<file path="src/rtl/axi_line_refill_rd.sv">
// axi_line_refill_rd
// Turns one cache-line refill request into a single AXI AR burst, gathers the
// R beats into a full line and returns it with a merged response. Only one
// transaction is in flight at a time.
//
// Ports
//   clk, rst                 clock, asynchronous active-high reset
//   req_valid/ready/addr/id  refill request from the miss handler
//   ar_*                     AXI read address channel (master side)
//   r_*                      AXI read data channel (master side)
//   rsp_valid/ready          line response handshake
//   rsp_line                 assembled line, beat k at [k*DATA_W +: DATA_W]
//   rsp_id                   id of the request
//   rsp_resp                 worst R response seen (EXOKAY folded into OKAY)
//   rsp_err                  bus error, id mismatch or r_last misplacement
module axi_line_refill_rd #(
  parameter int ADDR_W     = 40,
  parameter int DATA_W     = 128,
  parameter int ID_W       = 5,
  parameter int LINE_BYTES = 64,
  parameter int WRAP_EN    = 0
) (
  input  logic                    clk,
  input  logic                    rst,
  input  logic                    req_valid,
  output logic                    req_ready,
  input  logic [ADDR_W-1:0]       req_addr,
  input  logic [ID_W-1:0]         req_id,
  output logic                    ar_valid,
  input  logic                    ar_ready,
  output logic [ID_W-1:0]         ar_id,
  output logic [ADDR_W-1:0]       ar_addr,
  output logic [7:0]              ar_len,
  output logic [2:0]              ar_size,
  output logic [1:0]              ar_burst,
  output logic                    ar_lock,
  output logic [3:0]              ar_cache,
  output logic [2:0]              ar_prot,
  input  logic                    r_valid,
  output logic                    r_ready,
  input  logic [ID_W-1:0]         r_id,
  input  logic [DATA_W-1:0]       r_data,
  input  logic [1:0]              r_resp,
  input  logic                    r_last,
  output logic                    rsp_valid,
  input  logic                    rsp_ready,
  output logic [LINE_BYTES*8-1:0] rsp_line,
  output logic [ID_W-1:0]         rsp_id,
  output logic [1:0]              rsp_resp,
  output logic                    rsp_err
);

  localparam int BPB     = DATA_W / 8;
  localparam int SIZE    = $clog2(BPB);
  localparam int LINE_SH = $clog2(LINE_BYTES);
  localparam int BEATS   = LINE_BYTES / BPB;
  localparam int IDX_W   = (BEATS > 1) ? $clog2(BEATS) : 1;
  localparam int CNT_W   = $clog2(BEATS + 1);
  localparam int LINE_W  = LINE_BYTES * 8;
  // A single-beat line has nothing to wrap around, so it always goes out INCR.
  localparam bit USE_WRAP = (WRAP_EN != 0) && (BEATS > 1);

  localparam logic [ADDR_W-1:0] LINE_MASK = ~((ADDR_W'(1) << LINE_SH) - ADDR_W'(1));
  localparam logic [ADDR_W-1:0] BEAT_MASK = ~((ADDR_W'(1) << SIZE) - ADDR_W'(1));

  typedef enum logic [2:0] {
    S_IDLE,
    S_ADDR,
    S_DATA,
    S_DRAIN,
    S_RESP
  } state_t;

  // Severity order DECERR(3) > SLVERR(2) > OKAY(0); once EXOKAY is mapped to
  // OKAY the numeric order matches the severity order.
  function automatic logic [1:0] merge_resp(input logic [1:0] acc, input logic [1:0] resp);
    logic [1:0] r;
    r = (resp == 2'b01) ? 2'b00 : resp;
    return (r > acc) ? r : acc;
  endfunction

  state_t               state_q, state_d;
  logic [CNT_W-1:0]     cnt_q;
  logic [1:0]           resp_q;
  logic                 err_q;
  logic [ID_W-1:0]      id_q;
  logic [ADDR_W-1:0]    addr_q;
  logic [IDX_W-1:0]     start_q;
  logic [LINE_W-1:0]    line_q;

  logic                 req_hs, ar_hs, r_hs, rsp_hs;
  logic                 last_beat;
  logic                 beat_err;
  logic [IDX_W-1:0]     slot;

  assign req_hs    = req_valid & req_ready;
  assign ar_hs     = ar_valid & ar_ready;
  assign r_hs      = r_valid & r_ready;
  assign rsp_hs    = rsp_valid & rsp_ready;
  assign last_beat = (cnt_q == CNT_W'(BEATS - 1));
  // r_last must coincide exactly with the final beat; either mismatch is an error.
  assign beat_err  = r_resp[1] | (r_id != id_q) | (r_last != last_beat);
  // Slot index wraps naturally in IDX_W bits because BEATS is a power of two.
  assign slot      = start_q + IDX_W'(cnt_q);

  // Stage: state register
  always_ff @(posedge clk or posedge rst) begin
    if (rst) begin
      state_q <= S_IDLE;
    end else begin
      state_q <= state_d;
    end
  end

  // Stage: next state and channel handshake outputs
  always_comb begin
    state_d   = state_q;
    req_ready = 1'b0;
    ar_valid  = 1'b0;
    r_ready   = 1'b0;
    rsp_valid = 1'b0;
    case (state_q)
      S_IDLE: begin
        req_ready = 1'b1;
        if (req_hs) state_d = S_ADDR;
      end
      S_ADDR: begin
        ar_valid = 1'b1;
        if (ar_hs) state_d = S_DATA;
      end
      S_DATA: begin
        r_ready = 1'b1;
        if (r_hs) begin
          if (r_last)         state_d = S_RESP;
          else if (last_beat) state_d = S_DRAIN;
        end
      end
      S_DRAIN: begin
        r_ready = 1'b1;
        if (r_hs && r_last) state_d = S_RESP;
      end
      S_RESP: begin
        rsp_valid = 1'b1;
        if (rsp_hs) state_d = S_IDLE;
      end
      default: state_d = S_IDLE;
    endcase
  end

  // Stage: beat counter and merged response status
  always_ff @(posedge clk or posedge rst) begin
    if (rst) begin
      cnt_q  <= '0;
      resp_q <= 2'b00;
      err_q  <= 1'b0;
    end else if (req_hs) begin
      cnt_q  <= '0;
      resp_q <= 2'b00;
      err_q  <= 1'b0;
    end else if (state_q == S_DATA && r_hs) begin
      cnt_q  <= cnt_q + CNT_W'(1);
      resp_q <= merge_resp(resp_q, r_resp);
      err_q  <= err_q | beat_err;
    end
  end

  // Stage: request capture and line assembly (data path, not reset)
  always_ff @(posedge clk) begin
    if (req_hs) begin
      id_q    <= req_id;
      addr_q  <= USE_WRAP ? (req_addr & BEAT_MASK) : (req_addr & LINE_MASK);
      start_q <= USE_WRAP ? IDX_W'(req_addr >> SIZE) : '0;
    end
    if (state_q == S_DATA && r_hs) begin
      line_q[slot*DATA_W +: DATA_W] <= r_data;
    end
  end

  assign ar_id    = id_q;
  assign ar_addr  = addr_q;
  assign ar_len   = 8'(BEATS - 1);
  assign ar_size  = 3'(SIZE);
  assign ar_burst = USE_WRAP ? 2'b10 : 2'b01;
  assign ar_lock  = 1'b0;
  assign ar_cache = 4'b0011;
  assign ar_prot  = 3'b000;

  assign rsp_line = line_q;
  assign rsp_id   = id_q;
  assign rsp_resp = resp_q;
  assign rsp_err  = err_q;

endmodule

</file>
<file path="config.mk">
export PLATFORM = ihp-sg13g2
export DESIGN_NAME = axi_line_refill_rd
export DESIGN_NICKNAME = d
export VERILOG_FILES = /design/src/rtl/axi_line_refill_rd.sv
export SDC_FILE = /design/constraint.sdc
export NUM_CORES = 1
export LEC_CHECK = 0
export ABC_CLOCK_PERIOD_IN_PS = 1380
export BUFFER_PORTS_ARGS = -buffer_cell sg13g2_buf_1
export CAP_MARGIN = 20
export CORE_MARGIN = 20
export CORE_UTILIZATION = 51
export DETAILED_ROUTE_END_ITERATION = 8
export GPL_TIMING_DRIVEN = 0
export PLACE_DENSITY = 0.82
export SKIP_LAST_GASP = 1
export SYNTH_ARGS = -nofsm -noshare
export SYNTH_HDL_FRONTEND = slang
export SYNTH_SLANG_ARGS = --single-unit
</file>
<file path="constraint.sdc">
create_clock -name clk -period 1.38 [get_ports clk]
set_input_delay 0.207 -clock clk [delete_from_list [all_inputs] [get_ports clk]]
set_output_delay 0.207 -clock clk [all_outputs]
set_load 0.005 [all_outputs]
</file>
<file path="ihp-sg13g2_excerpts/config.mk">
# Some lines of ihp-sg13g2/config.mk
# The design's config.mk overrides what is set with ?=.
export DONT_USE_CELLS += \
sg13g2_lgcp_1 \
sg13g2_sighold \
sg13g2_slgcp_1 \
sg13g2_dfrbp_2
export MIN_ROUTING_LAYER    ?= Metal2
export MAX_ROUTING_LAYER    ?= Metal5
</file>
<file path="ihp-sg13g2_excerpts/tech.lef">
# Some lines of ihp-sg13g2/lef/sg13g2_tech.lef
LAYER Metal1
  TYPE ROUTING ;
  DIRECTION HORIZONTAL ;
  PITCH 0.42 ;
  WIDTH 0.16 ;
END Metal1
LAYER Metal2
  TYPE ROUTING ;
  DIRECTION VERTICAL ;
  PITCH 0.48 ;
  WIDTH 0.20 ;
END Metal2
LAYER Metal3
  TYPE ROUTING ;
  DIRECTION HORIZONTAL ;
  PITCH 0.42 ;
  WIDTH 0.20 ;
END Metal3
LAYER Metal4
  TYPE ROUTING ;
  DIRECTION VERTICAL ;
  PITCH 0.48 ;
  WIDTH 0.20 ;
END Metal4
LAYER Metal5
  TYPE ROUTING ;
  DIRECTION HORIZONTAL ;
  PITCH 0.42 ;
  WIDTH 0.20 ;
END Metal5
# Some lines of ihp-sg13g2/lef/sg13g2_stdcell.lef
SITE CoreSite
  CLASS CORE ;
  SIZE 0.48 BY 3.78 ;
END CoreSite
</file>
<file path="ihp-sg13g2_excerpts/setRC.tcl">
# Some lines of ihp-sg13g2/setRC.tcl
# Resistance in kohm and capacitance in pF, per um of wire. Final timing uses extracted values instead.
set_layer_rc -layer Metal2 -resistance 2.53519E-03 -capacitance 1.69121E-04
set_layer_rc -layer Metal3 -resistance 1.54329E-03 -capacitance 1.82832E-04
set_layer_rc -layer Metal4 -resistance 6.31424E-04 -capacitance 1.66454E-04
set_layer_rc -layer Metal5 -resistance 6.84051E-04 -capacitance 8.57431E-05
set_wire_rc -signal -resistance 2.07259E-03 -capacitance 1.73072E-04
set_wire_rc -clock -resistance 2.48603E-03 -capacitance 1.44812E-04
</file>
<file path="ihp-sg13g2_excerpts/cells.lib">
/* Excerpt of the cell library that the flow read, with its values unchanged. It holds, for a
   selection of cell families, the type with the most total area after synthesis of run 1. Some
   cells of the worst setup path after layout of run 1 are included. Delay tables are given for some
   arcs of that path, cut to the rows and columns near its slews and loads. Where several tables fit
   an arc's edges, the slowest sets its delay; tables that set no delay on this path are left out.
   The other tables are samples, cut to their first index points. Other cells, attributes and tables
   are omitted. */
/* ihp-sg13g2/lib/sg13g2_stdcell_typ_1p20V_25C.lib */
library (sg13g2_stdcell_typ_1p20V_25C) {
  delay_model : table_lookup;
  capacitive_load_unit (1,pf);
  leakage_power_unit : "1pW";
  time_unit : "1ns";
  voltage_unit : "1V";
  nom_temperature : 25;
  nom_voltage : 1.2;
  operating_conditions (sg13g2_stdcell_typ_1p20V_25C) {
    process : 1;
    temperature : 25;
    voltage : 1.2;
  }
  lu_table_template (TIMING_DELAY_7x7ds1) {
    variable_1 : input_net_transition;
    variable_2 : total_output_net_capacitance;
  }
  power_lut_template (passive_POWER_7x1ds1) {
    variable_1 : input_transition_time;
  }
  cell (sg13g2_buf_16) {
    area : 45.36;
    cell_leakage_power : 1385.39;
    pin (X) {
      direction : "output";
      function : "A";
      timing () {
        related_pin : "A";
        timing_sense : positive_unate;
        timing_type : combinational;
        cell_fall (TIMING_DELAY_7x7ds1) {
          index_1 ("0.0186, 0.0966");
          index_2 ("0.001, 0.3744");
          values ( \
            "0.0631229, 0.12956", \
            "0.100157, 0.167888" \
          );
        }
      }
    }
    pin (A) {
      direction : "input";
      capacitance : 0.0170499;
      rise_capacitance : 0.0173358;
      fall_capacitance : 0.016764;
    }
  }
  cell (sg13g2_buf_8) {
    area : 23.5872;
    pin (X) {
      direction : "output";
      function : "A";
      timing () {
        related_pin : "A";
        timing_sense : positive_unate;
        timing_type : combinational;
        cell_rise (TIMING_DELAY_7x7ds1) {
          index_1 ("0.0186, 0.0966");
          index_2 ("0.001, 0.1872");
          values ( \
            "0.0558704, 0.128711", \
            "0.0936785, 0.167695" \
          );
        }
      }
    }
    pin (A) {
      direction : "input";
      capacitance : 0.00856578;
      rise_capacitance : 0.00870885;
      fall_capacitance : 0.00842272;
    }
  }
  cell (sg13g2_dfrbpq_1) {
    area : 48.9888;
    cell_leakage_power : 510.516;
    pin (Q) {
      direction : "output";
      function : "IQ";
    }
    pin (CLK) {
      direction : "input";
      capacitance : 0.00276968;
      rise_capacitance : 0.00296935;
      fall_capacitance : 0.00253673;
      internal_power () {
        rise_power (passive_POWER_7x1ds1) {
          index_1 ("0.0186, 0.0966, 0.174");
          values ( \
            "0.0110468, 0.0106605, 0.0106869" \
          );
        }
      }
    }
    pin (D) {
      direction : "input";
      capacitance : 0.00141962;
      rise_capacitance : 0.00140953;
      fall_capacitance : 0.00142972;
    }
    pin (RESET_B) {
      direction : "input";
      capacitance : 0.00508666;
      rise_capacitance : 0.00509659;
      fall_capacitance : 0.00507838;
    }
    ff (IQ,IQN) {
      clear : "RESET_B'";
      clocked_on : "CLK";
      next_state : "D";
    }
  }
  cell (sg13g2_dfrbpq_2) {
    area : 50.8032;
    pin (Q) {
      direction : "output";
      function : "IQ";
      timing () {
        related_pin : "CLK";
        timing_sense : non_unate;
        timing_type : rising_edge;
        cell_rise (TIMING_DELAY_7x7ds1) {
          index_1 ("0.0186, 0.0966");
          index_2 ("0.001, 0.0468");
          values ( \
            "0.167479, 0.239245", \
            "0.205028, 0.276785" \
          );
        }
      }
    }
    pin (CLK) {
      direction : "input";
      capacitance : 0.00277906;
      rise_capacitance : 0.00297907;
      fall_capacitance : 0.00254571;
    }
    pin (D) {
      direction : "input";
      capacitance : 0.00142328;
      rise_capacitance : 0.00141333;
      fall_capacitance : 0.00143324;
    }
    pin (RESET_B) {
      direction : "input";
      capacitance : 0.00513072;
      rise_capacitance : 0.00514108;
      fall_capacitance : 0.00512209;
    }
    ff (IQ,IQN) {
      clear : "RESET_B'";
      clocked_on : "CLK";
      next_state : "D";
    }
  }
  cell (sg13g2_mux2_1) {
    area : 18.144;
    cell_leakage_power : 246.339;
    pin (X) {
      direction : "output";
      function : "(!S*A0)+(S*A1)";
      timing () {
        related_pin : "S";
        timing_sense : negative_unate;
        timing_type : combinational;
        when : "(A0 * !A1)";
        cell_rise (TIMING_DELAY_7x7ds1) {
          index_1 ("0.0186, 0.0966");
          index_2 ("0.001, 0.0234, 0.039");
          values ( \
            "0.115562, 0.184804, 0.228487", \
            "0.148863, 0.218209, 0.261906" \
          );
        }
      }
    }
    pin (A0) {
      direction : "input";
      capacitance : 0.00278055;
      rise_capacitance : 0.00282301;
      fall_capacitance : 0.00273808;
    }
    pin (A1) {
      direction : "input";
      capacitance : 0.00288461;
      rise_capacitance : 0.0029269;
      fall_capacitance : 0.00284232;
    }
    pin (S) {
      direction : "input";
      capacitance : 0.00505031;
      rise_capacitance : 0.00509659;
      fall_capacitance : 0.00500403;
    }
  }
  cell (sg13g2_nand3b_1) {
    area : 12.7008;
    pin (Y) {
      direction : "output";
      function : "!(!A_N*B*C)";
      timing () {
        related_pin : "C";
        timing_sense : negative_unate;
        timing_type : combinational;
        cell_fall (TIMING_DELAY_7x7ds1) {
          index_1 ("0.0966, 0.174");
          index_2 ("0.001, 0.0234");
          values ( \
            "0.0852217, 0.226951", \
            "0.10193, 0.253028" \
          );
        }
      }
    }
    pin (A_N) {
      direction : "input";
      capacitance : 0.00222256;
      rise_capacitance : 0.00225252;
      fall_capacitance : 0.00219259;
    }
    pin (B) {
      direction : "input";
      capacitance : 0.00297309;
      rise_capacitance : 0.00307879;
      fall_capacitance : 0.00286738;
    }
    pin (C) {
      direction : "input";
      capacitance : 0.00298984;
      rise_capacitance : 0.00311115;
      fall_capacitance : 0.00286853;
    }
  }
  cell (sg13g2_nor3_2) {
    area : 16.3296;
    pin (Y) {
      direction : "output";
      function : "!(A+B+C)";
      timing () {
        related_pin : "C";
        timing_sense : negative_unate;
        timing_type : combinational;
        cell_rise (TIMING_DELAY_7x7ds1) {
          index_1 ("0.0186, 0.0966");
          index_2 ("0.001, 0.0468, 0.078");
          values ( \
            "0.0462979, 0.253526, 0.390759", \
            "0.0695274, 0.282839, 0.420789" \
          );
        }
      }
    }
    pin (A) {
      direction : "input";
      capacitance : 0.00575969;
      rise_capacitance : 0.00569391;
      fall_capacitance : 0.00582547;
    }
    pin (B) {
      direction : "input";
      capacitance : 0.0057518;
      rise_capacitance : 0.00575015;
      fall_capacitance : 0.00575344;
    }
    pin (C) {
      direction : "input";
      capacitance : 0.00557185;
      rise_capacitance : 0.00574315;
      fall_capacitance : 0.00540054;
    }
  }
  cell (sg13g2_xnor2_1) {
    area : 14.5152;
    cell_leakage_power : 194.767;
    pin (Y) {
      direction : "output";
      function : "!(A^B)";
    }
    pin (A) {
      direction : "input";
      capacitance : 0.00562179;
      rise_capacitance : 0.00565498;
      fall_capacitance : 0.0055886;
    }
    pin (B) {
      direction : "input";
      capacitance : 0.00508831;
      rise_capacitance : 0.00510961;
      fall_capacitance : 0.00506701;
    }
  }
}
</file>
# Word-level counts from Yosys, hierarchy flattened
# Index checks and enable logic that the tools add are counted.
[totals]
inputBits = 187
output_inout_bits = 590
ff_bits = 560
wordCells = 62
[op_classes]
muxes = 21
eq_ne = 14
n_addsub = 2
n_reduce_logical = 8
magnitude_cmp = 1
bitwise_logic = 7
shifts = 2
[op_table]
columns = ["operator", "n"]
rows = [
  ["bitwise mux 512 bit", 1],
  ["variable shift 128 x 34 -> 512 bit (first input constant)", 1],
  ["indexed part select 128 x 34 -> 512 bit", 1],
  ["negator 9 -> 34 bit", 1],
  ["two-way mux 3 bit", 9],
  ["case mux 3 bit (5 select lines)", 1],
  ["inequality test 2 bit (second input constant)", 5],
  ["== test 3 x 2 -> 1 bit (second input constant)", 3],
  ["two-way mux 2 bit", 4],
  ["two-way mux 1 bit", 6],
  ["AND reduction 6 bit", 1],
  ["inequality test 5 bit", 1],
  ["bitwise AND 1 bit", 4],
  ["nonzero test 2 bit", 2],
  ["adder 3 x 1 -> 3 bit (second input constant)", 1],
  ["== test 3 x 1 -> 1 bit (second input constant)", 1],
  ["== test 3 bit (second input constant)", 1],
  ["logical NOT 3 bit", 1],
  ["inequality test 3 bit (second input constant)", 1],
  ["OR 1 bit", 3],
  ["== test 2 x 1 -> 1 bit (second input constant)", 1],
  ["> comparator 2 bit", 1],
  ["logical AND 1 bit", 2],
  ["AND reduction 2 bit", 1],
  ["other kinds (2)", 2],
]

# Depth between registers and ports, before layout
# Gate-level depths: netlist of run 1.
[logic_depth]
word_depth = 7
ltp_mapped = 8
ltp_nobuf = 4

# Worst setup path after synthesis of run 1
# Ideal clock, no wire load.
[synth_timing]
path_type = "register to register"
start = "register state_q[0]"
end = "register line_q[384], in the netlist rsp_line[384]"
required_time_ps = 1258
t_arrival_ps = 1013
path_buffers = 3
stages_incl_launch_ff = 7
setup_ps = 122
path_slack_ps = 246
synth_period_minus_slack_ps = 1134
cell_sequence = "dfrbpq_1 buf_16 nand2b_2 nor3_2 buf_16 buf_16 mux2_1"
[synth_via]
elab_chain_len = 5
elab_cells_between_ends = 6
cone_classes = "eq/ne: 2; mux: 1; bitwise: 1; reduce/logical: 2"
[synth_lines]
columns = ["item", "line_no", "rtl"]
rows = [
  ["start, declared", "82", "state_t state_q, state_d;"],
  ["start signal, assigned", "111", "state_q <= state_d;"],
  ["== test 3 x 2 -> 1 bit (on tied branches)", "122, 174", ""],
  ["OR reduction 2 bit (no line)", "-", ""],
  ["two-way mux 1 bit", "122", "case (state_q)"],
  ["bitwise AND 1 bit", "98", "assign r_hs = r_valid & r_ready;"],
  ["logical AND 1 bit (*)", "174", "if (state_q == S_DATA && r_hs) begin"],
  ["end signal, assigned by index", "175", "line_q[slot*DATA_W +: DATA_W] <= r_data;"],
  ["end, declared", "89", "logic [LINE_W-1:0] line_q;"],
]
# Every way passes the cells marked *; elsewhere a longest branch is shown, timed or not.
# A chain may end at the register's enable or synchronous reset.

# Worst setup path in the final report of run 1
[layout_timing]
start = "register state_q[1]"
end = "register line_q[37], in the netlist rsp_line[37]"
# Same word-level chain as after synthesis.

# Cells and area after synthesis of run 1, for the excerpt's cell types
[synth_cell_usage]
columns = ["lib_cell", "n", "total_area_um2"]
rows = [
  ["dfrbpq_1", 560, 27433.7],
  ["mux2_1", 551, 9997.3],
  ["buf_16", 26, 1179.4],
  ["buf_8", 34, 802.0],
  ["xnor2_1", 5, 72.6],
  ["nand3b_1", 3, 38.1],
  ["nor3_2", 2, 32.7],
  ["types not in the excerpt (24)", 94, 816.4],
  ["all cells", 1275, 40372.1],
]

# Worst setup path after layout of run 1, arc by arc
# With extracted wires. A load is pins plus wire; the timer also models wire resistance, so a delay can differ from the table's value at that load.
[layout_path_start]
path_type = "register to register"
launch_clock_arrival_ns = 0.3212
[layout_arcs]
columns = ["lib_cell", "pins", "edges", "wire_delay_in_ns", "input_transition_ns", "load_pF", "arc_delay_ns", "out_arrival_ns"]
rows = [
  ["dfrbpq_2", "CLK to Q", "rise to rise", 0.0000, 0.0246, 0.0164, 0.1943, 0.5156],
  ["buf_8", "A to X", "rise to rise", 0.0004, 0.0461, 0.0202, 0.0767, 0.5926],
  ["nand2_2", "A to Y", "rise to fall", 0.0002, 0.0244, 0.0201, 0.0719, 0.6646],
  ["nor3_2", "C to Y", "fall to rise", 0.0001, 0.0762, 0.0098, 0.1039, 0.7687],
  ["nand3b_1", "C to Y", "rise to fall", 0.0001, 0.1014, 0.0040, 0.1056, 0.8744],
  ["buf_2", "A to X", "fall to fall", 0.0000, 0.0642, 0.0263, 0.1165, 0.9909],
  ["buf_16", "A to X", "fall to fall", 0.0002, 0.0528, 0.0779, 0.0919, 1.0831],
  ["buf_16", "A to X", "fall to fall", 0.0017, 0.0306, 0.1986, 0.1010, 1.1859],
  ["buf_16", "A to X", "fall to fall", 0.0044, 0.0542, 0.0282, 0.0849, 1.2751],
  ["buf_8", "A to X", "fall to fall", 0.0003, 0.0223, 0.0653, 0.0868, 1.3622],
  ["mux2_1", "S to X", "fall to rise", 0.0006, 0.0387, 0.0116, 0.1568, 1.5195],
]
[layout_capture]
t_arrival_ns = 1.5197
required_time_ns = 1.5703
path_slack_ns = 0.0506

==> results.json, run 1 <==
{
  "final_nets": 2944,
  "nWellTaps": 0,
  "dieArea_mm2": 0.103,
  "clk_latency_ns": 0.33,
  "regToRegStartpoint": "state_q[1]",
  "drtAntennaViolNets": 0,
  "seqCellArea_mm2": 0.0274,
  "setup_viol": 0,
  "cts_hold_repair.buffers": 0,
  "worstSetupStartpoint": "state_q[1]",
  "grtUsageTotal": 0.128,
  "violations": "max-fanout violations",
  "layout_min_cycle_time_ns": 1.33,
  "worst_setup_path_start_kind": "flip-flop",
  "hold_violations": 0,
  "rr_worst_depth": 10,
  "synth_xor_xnor_area_share": 0.00288,
  "crit_end": "rsp_line[37]",
  "skew_ns": 0.00658,
  "grt_max_degree": 17,
  "fin_area_mm2": 0.0558,
  "status": "finished with violations",
  "reg2reg_to": "rsp_line[37]",
  "internal-power_mw": 46.7,
  "clkSlewWorstSetupHoldPaths_ns": 0.02,
  "pwr-share-clk": 0.257,
  "routedWlPerCell_um": 37.7,
  "htreeDepth": 4,
  "power.total_mw": 58.9,
  "yosys_warnings": 1,
  "grt_antenna_before_repair": 0,
  "power_leakage_nw": 1860,
  "maxCapViolations": 0,
  "post_drt_via_cell_ratio": 5.28,
  "power_density_mw_per_mm2": 1060,
  "worst_slew_pin_slew_ns": 0.294,
  "swShare": 0.207,
  "relSlewSlack": 0.883,
  "drt_pass1_iterations": 5,
  "place_hpwl_mm": 84.7,
  "yosys-mux-area-fraction": 0.248,
  "grt_pass1_vias": 15800,
  "path_max_fanout": 8,
  "netSwitchingPower_mw": 12.2,
  "core_mm2": 0.0775,
  "synth_compound_area_frac": 0.00332,
  "synth_area_per_cell_um2": 31.7,
  "gp_congestion": 0.658,
  "hp-start": "req_addr[29]",
  "clock-sinks": 560,
  "fmax_mhz": 752,
  "maxSlewViolCount": 0,
  "initial_core_util": 0.521,
  "cts_root_buf": "buf_16",
  "pwr-share-comb": 0.186,
  "fin_crit_sh": 0.963,
  "pwr-share-seq": 0.558,
  "hp-class": "in -> reg",
  "syn-cell-area_mm2": 0.0404,
  "grt_pass1_wl_mm": 144,
  "area_growth_pct": 38.2,
  "multi_input_area_mm2": 0.0106,
  "fp.dieW_um": 321,
  "synth_ff_type": "dfrbpq_1",
  "yosysSeqAreaShare": 0.680,
  "drive_gt1_frac": 0.0857,
  "cts_buffer_depth": 3,
  "yosys.cell_types.count": 31,
  "drcViolationCount": 0,
  "end_kind": "flip-flop",
  "cts_tree": "done",
  "drt-initial-drc-count": 774,
  "regToRegSetupSlack_ns": 0.05,
  "antennaDiodeCount": 0,
  "wl_mm": 104,
  "synth-seq-cells": 560,
  "synth_comb_area_leader": "multiplexers",
  "ir_worst_vdd_v": 0.0158,
  "crit_required_ns": 1.57,
  "drv_fanout": 1,
  "arrival_ns": 1.52,
  "port-buffer-count": 743,
  "vias": 14600,
  "num_rows": 73,
  "synthCells": 1275,
  "synthSimpleGateAreaFrac": 0.00903,
  "placed_cell_area_mm2": 0.0504,
  "path_class": "reg -> reg",
  "overflow": 0,
  "die_h_um": 321,
  "cts_buffers": 87,
  "n_fill_cell": 2993,
  "ios": 777
}
==> synth_stat cells, drive strengths merged (2+ instances only) <==
library cell | n | area (um^2)
nand3 | 2 | 18.1
xor2 | 3 | 43.5
a21oi | 5 | 45.4
mux2 | 551 | 10000
a22oi | 2 | 21.7
and2 | 4 | 36.3
o21ai | 3 | 27.2
nor4 | 2 | 21.8
nand2b | 4 | 41.7
buf | 100 | 2300
nor2 | 7 | 50.8
nor2b | 3 | 27.2
a21o | 2 | 25.4
nand2 | 7 | 54.4
nand3b | 3 | 38.1
inv | 3 | 16.3
xnor2 | 5 | 72.6
dfrbpq | 560 | 27400
nor3 | 4 | 50.8
==> how the worst min path moves through the flow <==
stage               slack, ns  cells after the start     endpoint
floorplan                0.29                      2  rsp_resp[0]
CTS                      0.02                      2  ar_addr[39]
finish                   0.08                      2  ar_addr[29]
detailed placement       0.30                      2  rsp_resp[1]
global placement         0.29                      2  rsp_resp[0]
global route             0.02                      2  ar_addr[33]
==> per-stage QoR <==
stage / setup slack (ns) / hold slack, ns / TNS [ns] / utilization / std cells
finish: 0.0506 / 0.0770 / 0 / 0.720 / 2765
global route: -0.0184 / 0.0182 / -0.0267 / 0.720 / 2765
CTS: 0.000521 / 0.0163 / 0 / 0.718 / 2758
detailed placement: -1.08 / 0.299 / -289.06 / 0.650 / 2657
global placement: 0.0932 / 0.290 / 0 / 0.645 / 2594
floorplan: 0.246 / 0.287 / 0 / - / 1851
==> final cells by class <==
class / count / area share
buffer: 97 / 0.0408
clock buffer: 97 / 0.0789
inverter: 3 / 0.000293
multi-input combinational: 610 / 0.191
sequential: 560 / 0.492
tie: 578 / 0.0752
timing repair buffer: 820 / 0.122
==> power groups by stage <==
stage | clock network [mW] | registers, mW | logic, mW
CTS | 15.1 | 32.8 | 10.9
global route | 15.7 | 33.3 | 11.7
finish | 15.1 | 32.8 | 10.9
detailed placement | 0 | 32.9 | 10.6
floorplan | 0 | 32.5 | 4.78
global placement | 0 | 32.6 | 10.3
==> cell usage in the layout (no fill, tap or decap), types with 4 or more instances in the layout <==
cell type    n
buf_1      787
tiehi      557
dfrbpq_1   557
mux2_1     551
buf_16     131
buf_8       63
buf_2       22
tielo       21
buf_4       11
nor2_1       7
xnor2_1      5
nand2_1      5
a21oi_1      5
and2_1       4
==> cells by family after synthesis <==
logic type                Yosys count
xor gates and xnor gates            8
and+or+nand+nor                    38
AOI/OAI and AO/OA                  13
buffers and inverters             103
muxes                             551
other                               2
DFF                               560
==> flip-flops by register name (all words and copies together) (netlist names) <==
| name | flops |
|---|---|
| rsp_resp | 2 |
| ar_id | 5 |
| rsp_err | 1 |
| cnt_q | 3 |
| state_q | 3 |
| rsp_line | 512 |
| ar_addr | 34 |
==> timing repair <==
item | CTS | global route
cloned | 0 | 0
endpoints found under the setup margin | 514 | 176
setup buffers | 5 | 9
pin swaps | 3 | 4
gates resized for setup | 143 | 18
hold endpoints to repair | 0 | 0
==> layer usage <==
metal   up-vias  track usage  wire length, um
Metal3      262        0.210            48200
Metal4        0      0.00315             2210
Metal1     7357            -                -
Metal5        -            0                0
Metal2     6967        0.308            53800
==> worst max-delay path: stages, from the launching register on <==
cell and delay (ns):
dfrbpq_2 0.19, buf_8 0.08, nand2_2 0.07, nor3_2 0.10, nand3b_1 0.11, buf_2 0.12, buf_16 0.09, buf_16 0.10
buf_16 0.08, buf_8 0.09, mux2_1 0.16
Power figures use the tool's default switching activity.
==> run 2, diff against run 1 <==
HOLD_SLACK_MARGIN = 0.15   (was not set)
MAX_ROUTING_LAYER = Metal4   (was not set)
==> results.json, run 2 (synthesis results as in run 1) <==
{
  "power_leakage_nw": 1790,
  "dieArea_mm2": 0.103,
  "fin_area_mm2": 0.0586,
  "antennaDiodeCount": 0,
  "hp-class": "in -> reg",
  "cts_buffer_depth": 3,
  "ir_worst_vdd_v": 0.0222,
  "pwr-share-clk": 0.254,
  "crit_required_ns": 1.58,
  "relSlewSlack": 0.885,
  "drv_fanout": 1,
  "grt_max_degree": 17,
  "hold_violations": 0,
  "grt_pass1_vias": 17300,
  "area_growth_pct": 45.3,
  "routedWlPerCell_um": 40.4,
  "grt_pass1_wl_mm": 164,
  "power_density_mw_per_mm2": 1020,
  "final_cell_mix": "buf_1 (785), tiehi (557), dfrbpq_1 (557)",
  "status": "finished with violations",
  "dp_slack_ns": -1.08,
  "end_kind": "flip-flop",
  "post_drt_via_cell_ratio": 5.59,
  "path_class": "reg -> reg",
  "crit_path_top_delay_cell": "dfrbpq_2",
  "placed_cell_area_mm2": 0.0504,
  "fin_crit_sh": 0.981,
  "wl_mm": 119,
  "setup_ws_ns": 0.0261,
  "maxCapViolations": 0,
  "cts_root_buf": "buf_16",
  "setup_viol": 0,
  "metal2_usage": 0.365,
  "port-buffer-count": 743,
  "clk_latency_ns": 0.33,
  "placed_cells": 2657,
  "netSwitchingPower_mw": 13.1,
  "clkSlewWorstSetupHoldPaths_ns": 0.02,
  "ios": 777,
  "drcViolationCount": 0,
  "cts_tree": "done",
  "drive_gt1_frac": 0.0820,
  "swShare": 0.218,
  "place_hpwl_mm": 84.7,
  "worst_slew_pin_slew_ns": 0.287,
  "drt-initial-drc-count": 1085,
  "fmax_mhz": 739,
  "violations": "max-fanout violations",
  "nWellTaps": 0,
  "layout_commonest_cell": "buf_1",
  "seqCellArea_mm2": 0.0274,
  "grt_busiest_layer": "Metal2",
  "num_rows": 73,
  "cp_common_cell": "buf_16",
  "cts_buffers": 87,
  "grtUsagemetal4": 0.0104,
  "pwr-share-comb": 0.195,
  "worst_setup_path_start_kind": "flip-flop",
  "gp_congestion": 0.834,
  "die_h_um": 321,
  "path_max_fanout": 8,
  "internal-power_mw": 47.0,
  "grt_antenna_before_repair": 0,
  "power.total_mw": 60.1,
  "n_fill_cell": 2607,
  "final_nets": 3118,
  "core_mm2": 0.0775,
  "arrival_ns": 1.55,
  "clock-sinks": 560,
  "dr_wl_metal4_mm": 5.74,
  "grt_util_metal3": 0.221,
  "grtUsageTotal": 0.201,
  "maxSlewViolCount": 0,
  "drtAntennaViolNets": 0,
  "largest_register_ffs": 512,
  "skew_ns": 0.00892,
  "wl_metal3_mm": 51.1,
  "layout_min_cycle_time_ns": 1.35,
  "wl_metal2_mm": 62.0,
  "htreeDepth": 4,
  "fin_cells": 2939,
  "max_stage_delay_ns": 0.19,
  "fin_tns_setup_ns": 0,
  "fp.dieW_um": 321,
  "vias": 16400,
  "crit_chain": "buf_8, nand2_2, nor3_2, nand3b_1, buf_2, buf_16, buf_16, buf_16, buf_4, mux2_1",
  "multi_input_area_mm2": 0.0106,
  "initial_core_util": 0.521,
  "overflow": 0,
  "pwr-share-seq": 0.551,
  "drt_pass1_iterations": 5
}
## run 2: cell count changes in the layout (fill, tap and decap cells not counted)
cell,change
buf_1,-2
buf_16,+1
buf_2,+2
buf_4,+2
buf_8,-1
dlygate4sd3_1,+172
## run 2: final timing paths
path,depth (start not counted),slack [ns],to,start
min,2,0.17,rsp_line[256],r_data[0]
max reg2reg,10,0.03,rsp_line[105],state_q[1]
max in group asynchronous,4,0.53,cnt_q[0],rst
min reg2reg,1,0.31,rsp_line[121],rsp_line[121]
max,10,0.03,rsp_line[105],state_q[1]
min in group asynchronous,3,0.55,state_q[2],rst
## run 2: per-layer routing
layer | part of all wire | vias to the layer above
Metal5 | 0 | -
Metal4 | 0.048 | 0
Metal1 | - | 7712
Metal3 | 0.43 | 669
Metal2 | 0.52 | 8053
## run 2: cell type report
cell class | count | share of cell area
Timing Repair Buffer | 994 | 0.165
Multi-Input combinational cell | 610 | 0.181
Sequential cell | 560 | 0.468
Buffer | 97 | 0.0392
Tie cell | 578 | 0.0715
Inverter | 3 | 0.000278
Clock buffer | 97 | 0.0750
## run 2: stage by stage
step	utilization	hold WS [ns]
2_1_floorplan	-	0.287
3_3_place_gp	0.645	0.290
3_5_place_dp	0.650	0.299
4_1_cts	0.754	0.152
5_1_grt	0.757	0.164
6_report	0.757	0.174
## run 2: critical path, delay by kind of cell, from the launching register on
family        cells  cell delay (ns)
flops             1             0.19
mux               1             0.16
simple gates      3             0.28
buf+inv           6             0.59
## run 2: what timing repair did
action | 4_1_cts | 5_1_grt
hold endpoints to repair | 550 | 0
pin swaps | 3 | 4
setup endpoints to repair | 514 | 194
gates resized for setup | 143 | 19
hold buffers | 172 | 0
setup buffers | 5 | 11
## run 2: power by group through the flow
stage / clock network [mW] / logic, mW / registers, mW
finish: 15.2 / 11.7 / 33.1
global route: 15.8 / 12.4 / 33.5
CTS: 15.1 / 11.3 / 32.8
detailed placement: 0 / 10.6 / 32.9
global placement: 0 / 10.3 / 32.6
floorplan: 0 / 4.78 / 32.5
==> run 3, diff against run 2 <==
ABC_CLOCK_PERIOD_IN_PS = 1250   (was 1380)
clock period = 1.25 ns   (was 1.38 ns; I/O delays follow)
==> results.json, run 3 (synthesis results as in run 1) <==
{
  "port-buffer-count": 743,
  "regToRegStartpoint": "state_q[1]",
  "pwr-share-comb": 0.204,
  "num_rows": 73,
  "wl_metal3_mm": 52.9,
  "drt_pass1_iterations": 5,
  "pwr-share-seq": 0.544,
  "wl_metal2_mm": 66.7,
  "drive_gt1_frac": 0.0940,
  "fin_crit_sh": 1.01,
  "ios": 777,
  "hold_violations": 0,
  "hp-start": "r_data[2]",
  "largest_register_ffs": 512,
  "rsz0062_at_grt": "true",
  "nWellTaps": 0,
  "cts_buffer_depth": 3,
  "drt-initial-drc-count": 1165,
  "status": "finished with violations",
  "fp.dieW_um": 321,
  "maxCapViolations": 0,
  "cts_buffers": 87,
  "clkSlewWorstSetupHoldPaths_ns": 0.03,
  "cts_tree": "done",
  "cts_root_buf": "buf_16",
  "clk_latency_ns": 0.32,
  "maxSlewViolCount": 0,
  "power_density_mw_per_mm2": 1100,
  "layout_commonest_cell": "buf_1",
  "power.total_mw": 67.5,
  "layout_min_cycle_time_ns": 1.26,
  "fmax_mhz": 792,
  "dieArea_mm2": 0.103,
  "internal-power_mw": 52.4,
  "area_growth_pct": 51.6,
  "relSlewSlack": 0.891,
  "grtUsageTotal": 0.209,
  "worst_slew_pin_slew_ns": 0.273,
  "hp-class": "in -> reg",
  "initial_core_util": 0.521,
  "grt_pass1_vias": 17800,
  "skew_ns": 0.00849,
  "htreeDepth": 4,
  "worstSetupStartpoint": "state_q[1]",
  "worst_setup_path_start_kind": "flip-flop",
  "swShare": 0.223,
  "antennaDiodeCount": 0,
  "grt_antenna_before_repair": 0,
  "n_fill_cell": 2327,
  "ir_worst_vdd_v": 0.0245,
  "core_mm2": 0.0775,
  "path_class": "reg -> reg",
  "clock-sinks": 560,
  "drcViolationCount": 0,
  "fin_tns_setup_ns": -0.0674,
  "setup_ws_ns": -0.0120,
  "fin_area_mm2": 0.0612,
  "placed_cell_area_mm2": 0.0504,
  "routedWlPerCell_um": 42.6,
  "drv_fanout": 1,
  "arrival_ns": 1.46,
  "vias": 17400,
  "gp_congestion": 0.834,
  "pwr-share-clk": 0.252,
  "post_drt_via_cell_ratio": 5.83,
  "die_h_um": 321,
  "grt_pass1_wl_mm": 171,
  "wl_mm": 127,
  "dr_wl_metal4_mm": 7.32,
  "place_hpwl_mm": 84.7,
  "violations": "max-fanout violations, negative setup slack",
  "setup_viol": 10,
  "end_kind": "flip-flop",
  "path_max_fanout": 8,
  "drtAntennaViolNets": 0,
  "netSwitchingPower_mw": 15.1,
  "final_nets": 3158,
  "grt_max_degree": 17,
  "highest_layer": "Metal4",
  "crit_required_ns": 1.45,
  "power_leakage_nw": 1720,
  "final_cell_mix": "buf_1 (790), tiehi (557), dfrbpq_1 (557)",
  "overflow": 0
}
run 3: cell count changes in the layout (fill, tap and decap cells not counted), sizes merged:
cell	before	now
dlygate4sd3	172	173
buf	1016	1055
run 3: power groups by stage:
stage,combinational [mW],sequential [mW],clock (mW)
global placement,11.4,36.0,0
global route,14.6,37.1,17.5
floorplan,5.28,35.9,0
finish,13.8,36.7,17.0
CTS,13.0,36.2,16.7
detailed placement,11.7,36.4,0
run 3: final cells by class:
| type | instances | area (um^2) | area share |
|---|---|---|---|
| flip-flops and latches | 560 | 27400 | 0.448 |
| repair buffers | 1034 | 11900 | 0.195 |
| plain buffers | 97 | 2580 | 0.0422 |
| clock buffers | 97 | 4400 | 0.0719 |
| inverters | 3 | 16.3 | 0.000267 |
| tie cells | 578 | 4190 | 0.0685 |
| multi-input cells | 610 | 10700 | 0.174 |
run 3: worst paths after layout:
check	endpoint	slack (ns)	cells after the start
min reg2reg	rsp_line[121]	0.31	1
max reg2reg	rsp_line[394]	-0.01	10
min in group asynchronous	state_q[2]	0.55	3
max	rsp_line[394]	-0.01	10
max in group asynchronous	cnt_q[0]	0.39	4
min	rsp_line[386]	0.20	2
run 3: layer usage:
layer,global-route usage,vias to the layer above
Metal5,-,-
Metal3,0.226,854
Metal4,0.0102,0
Metal2,0.387,8740
Metal1,-,7782
run 3: worst max-delay path, cell delays in order, from the launching register on:
cell and delay, ns:
dfrbpq_2 0.19, nand2_2 0.07, buf_2 0.09, nor3_2 0.10, buf_2 0.12, buf_16 0.08
buf_16 0.09, buf_8 0.08, buf_16 0.07, buf_16 0.07, mux2_1 0.17
run 3: repair_timing:
item	in CTS	in global routing
gates resized for setup	272	26
endpoints found under the hold margin	553	0
gates cloned	0	0
setup buffers	42	14
hold buffers	173	0
endpoints found under the setup margin	537	473
pin swaps	4	4
run 3: stage by stage:
stage | instances | hold slack, ns | setup slack, ns | utilization
after floorplan | 1851 | 0.287 | 0.116 | -
after global placement | 2594 | 0.290 | -0.0173 | 0.645
after detailed placement | 2657 | 0.299 | -1.21 | 0.650
after CTS | 2966 | 0.166 | -0.0700 | 0.785
after global routing | 2979 | 0.180 | -0.0912 | 0.790
final | 2979 | 0.203 | -0.0120 | 0.790
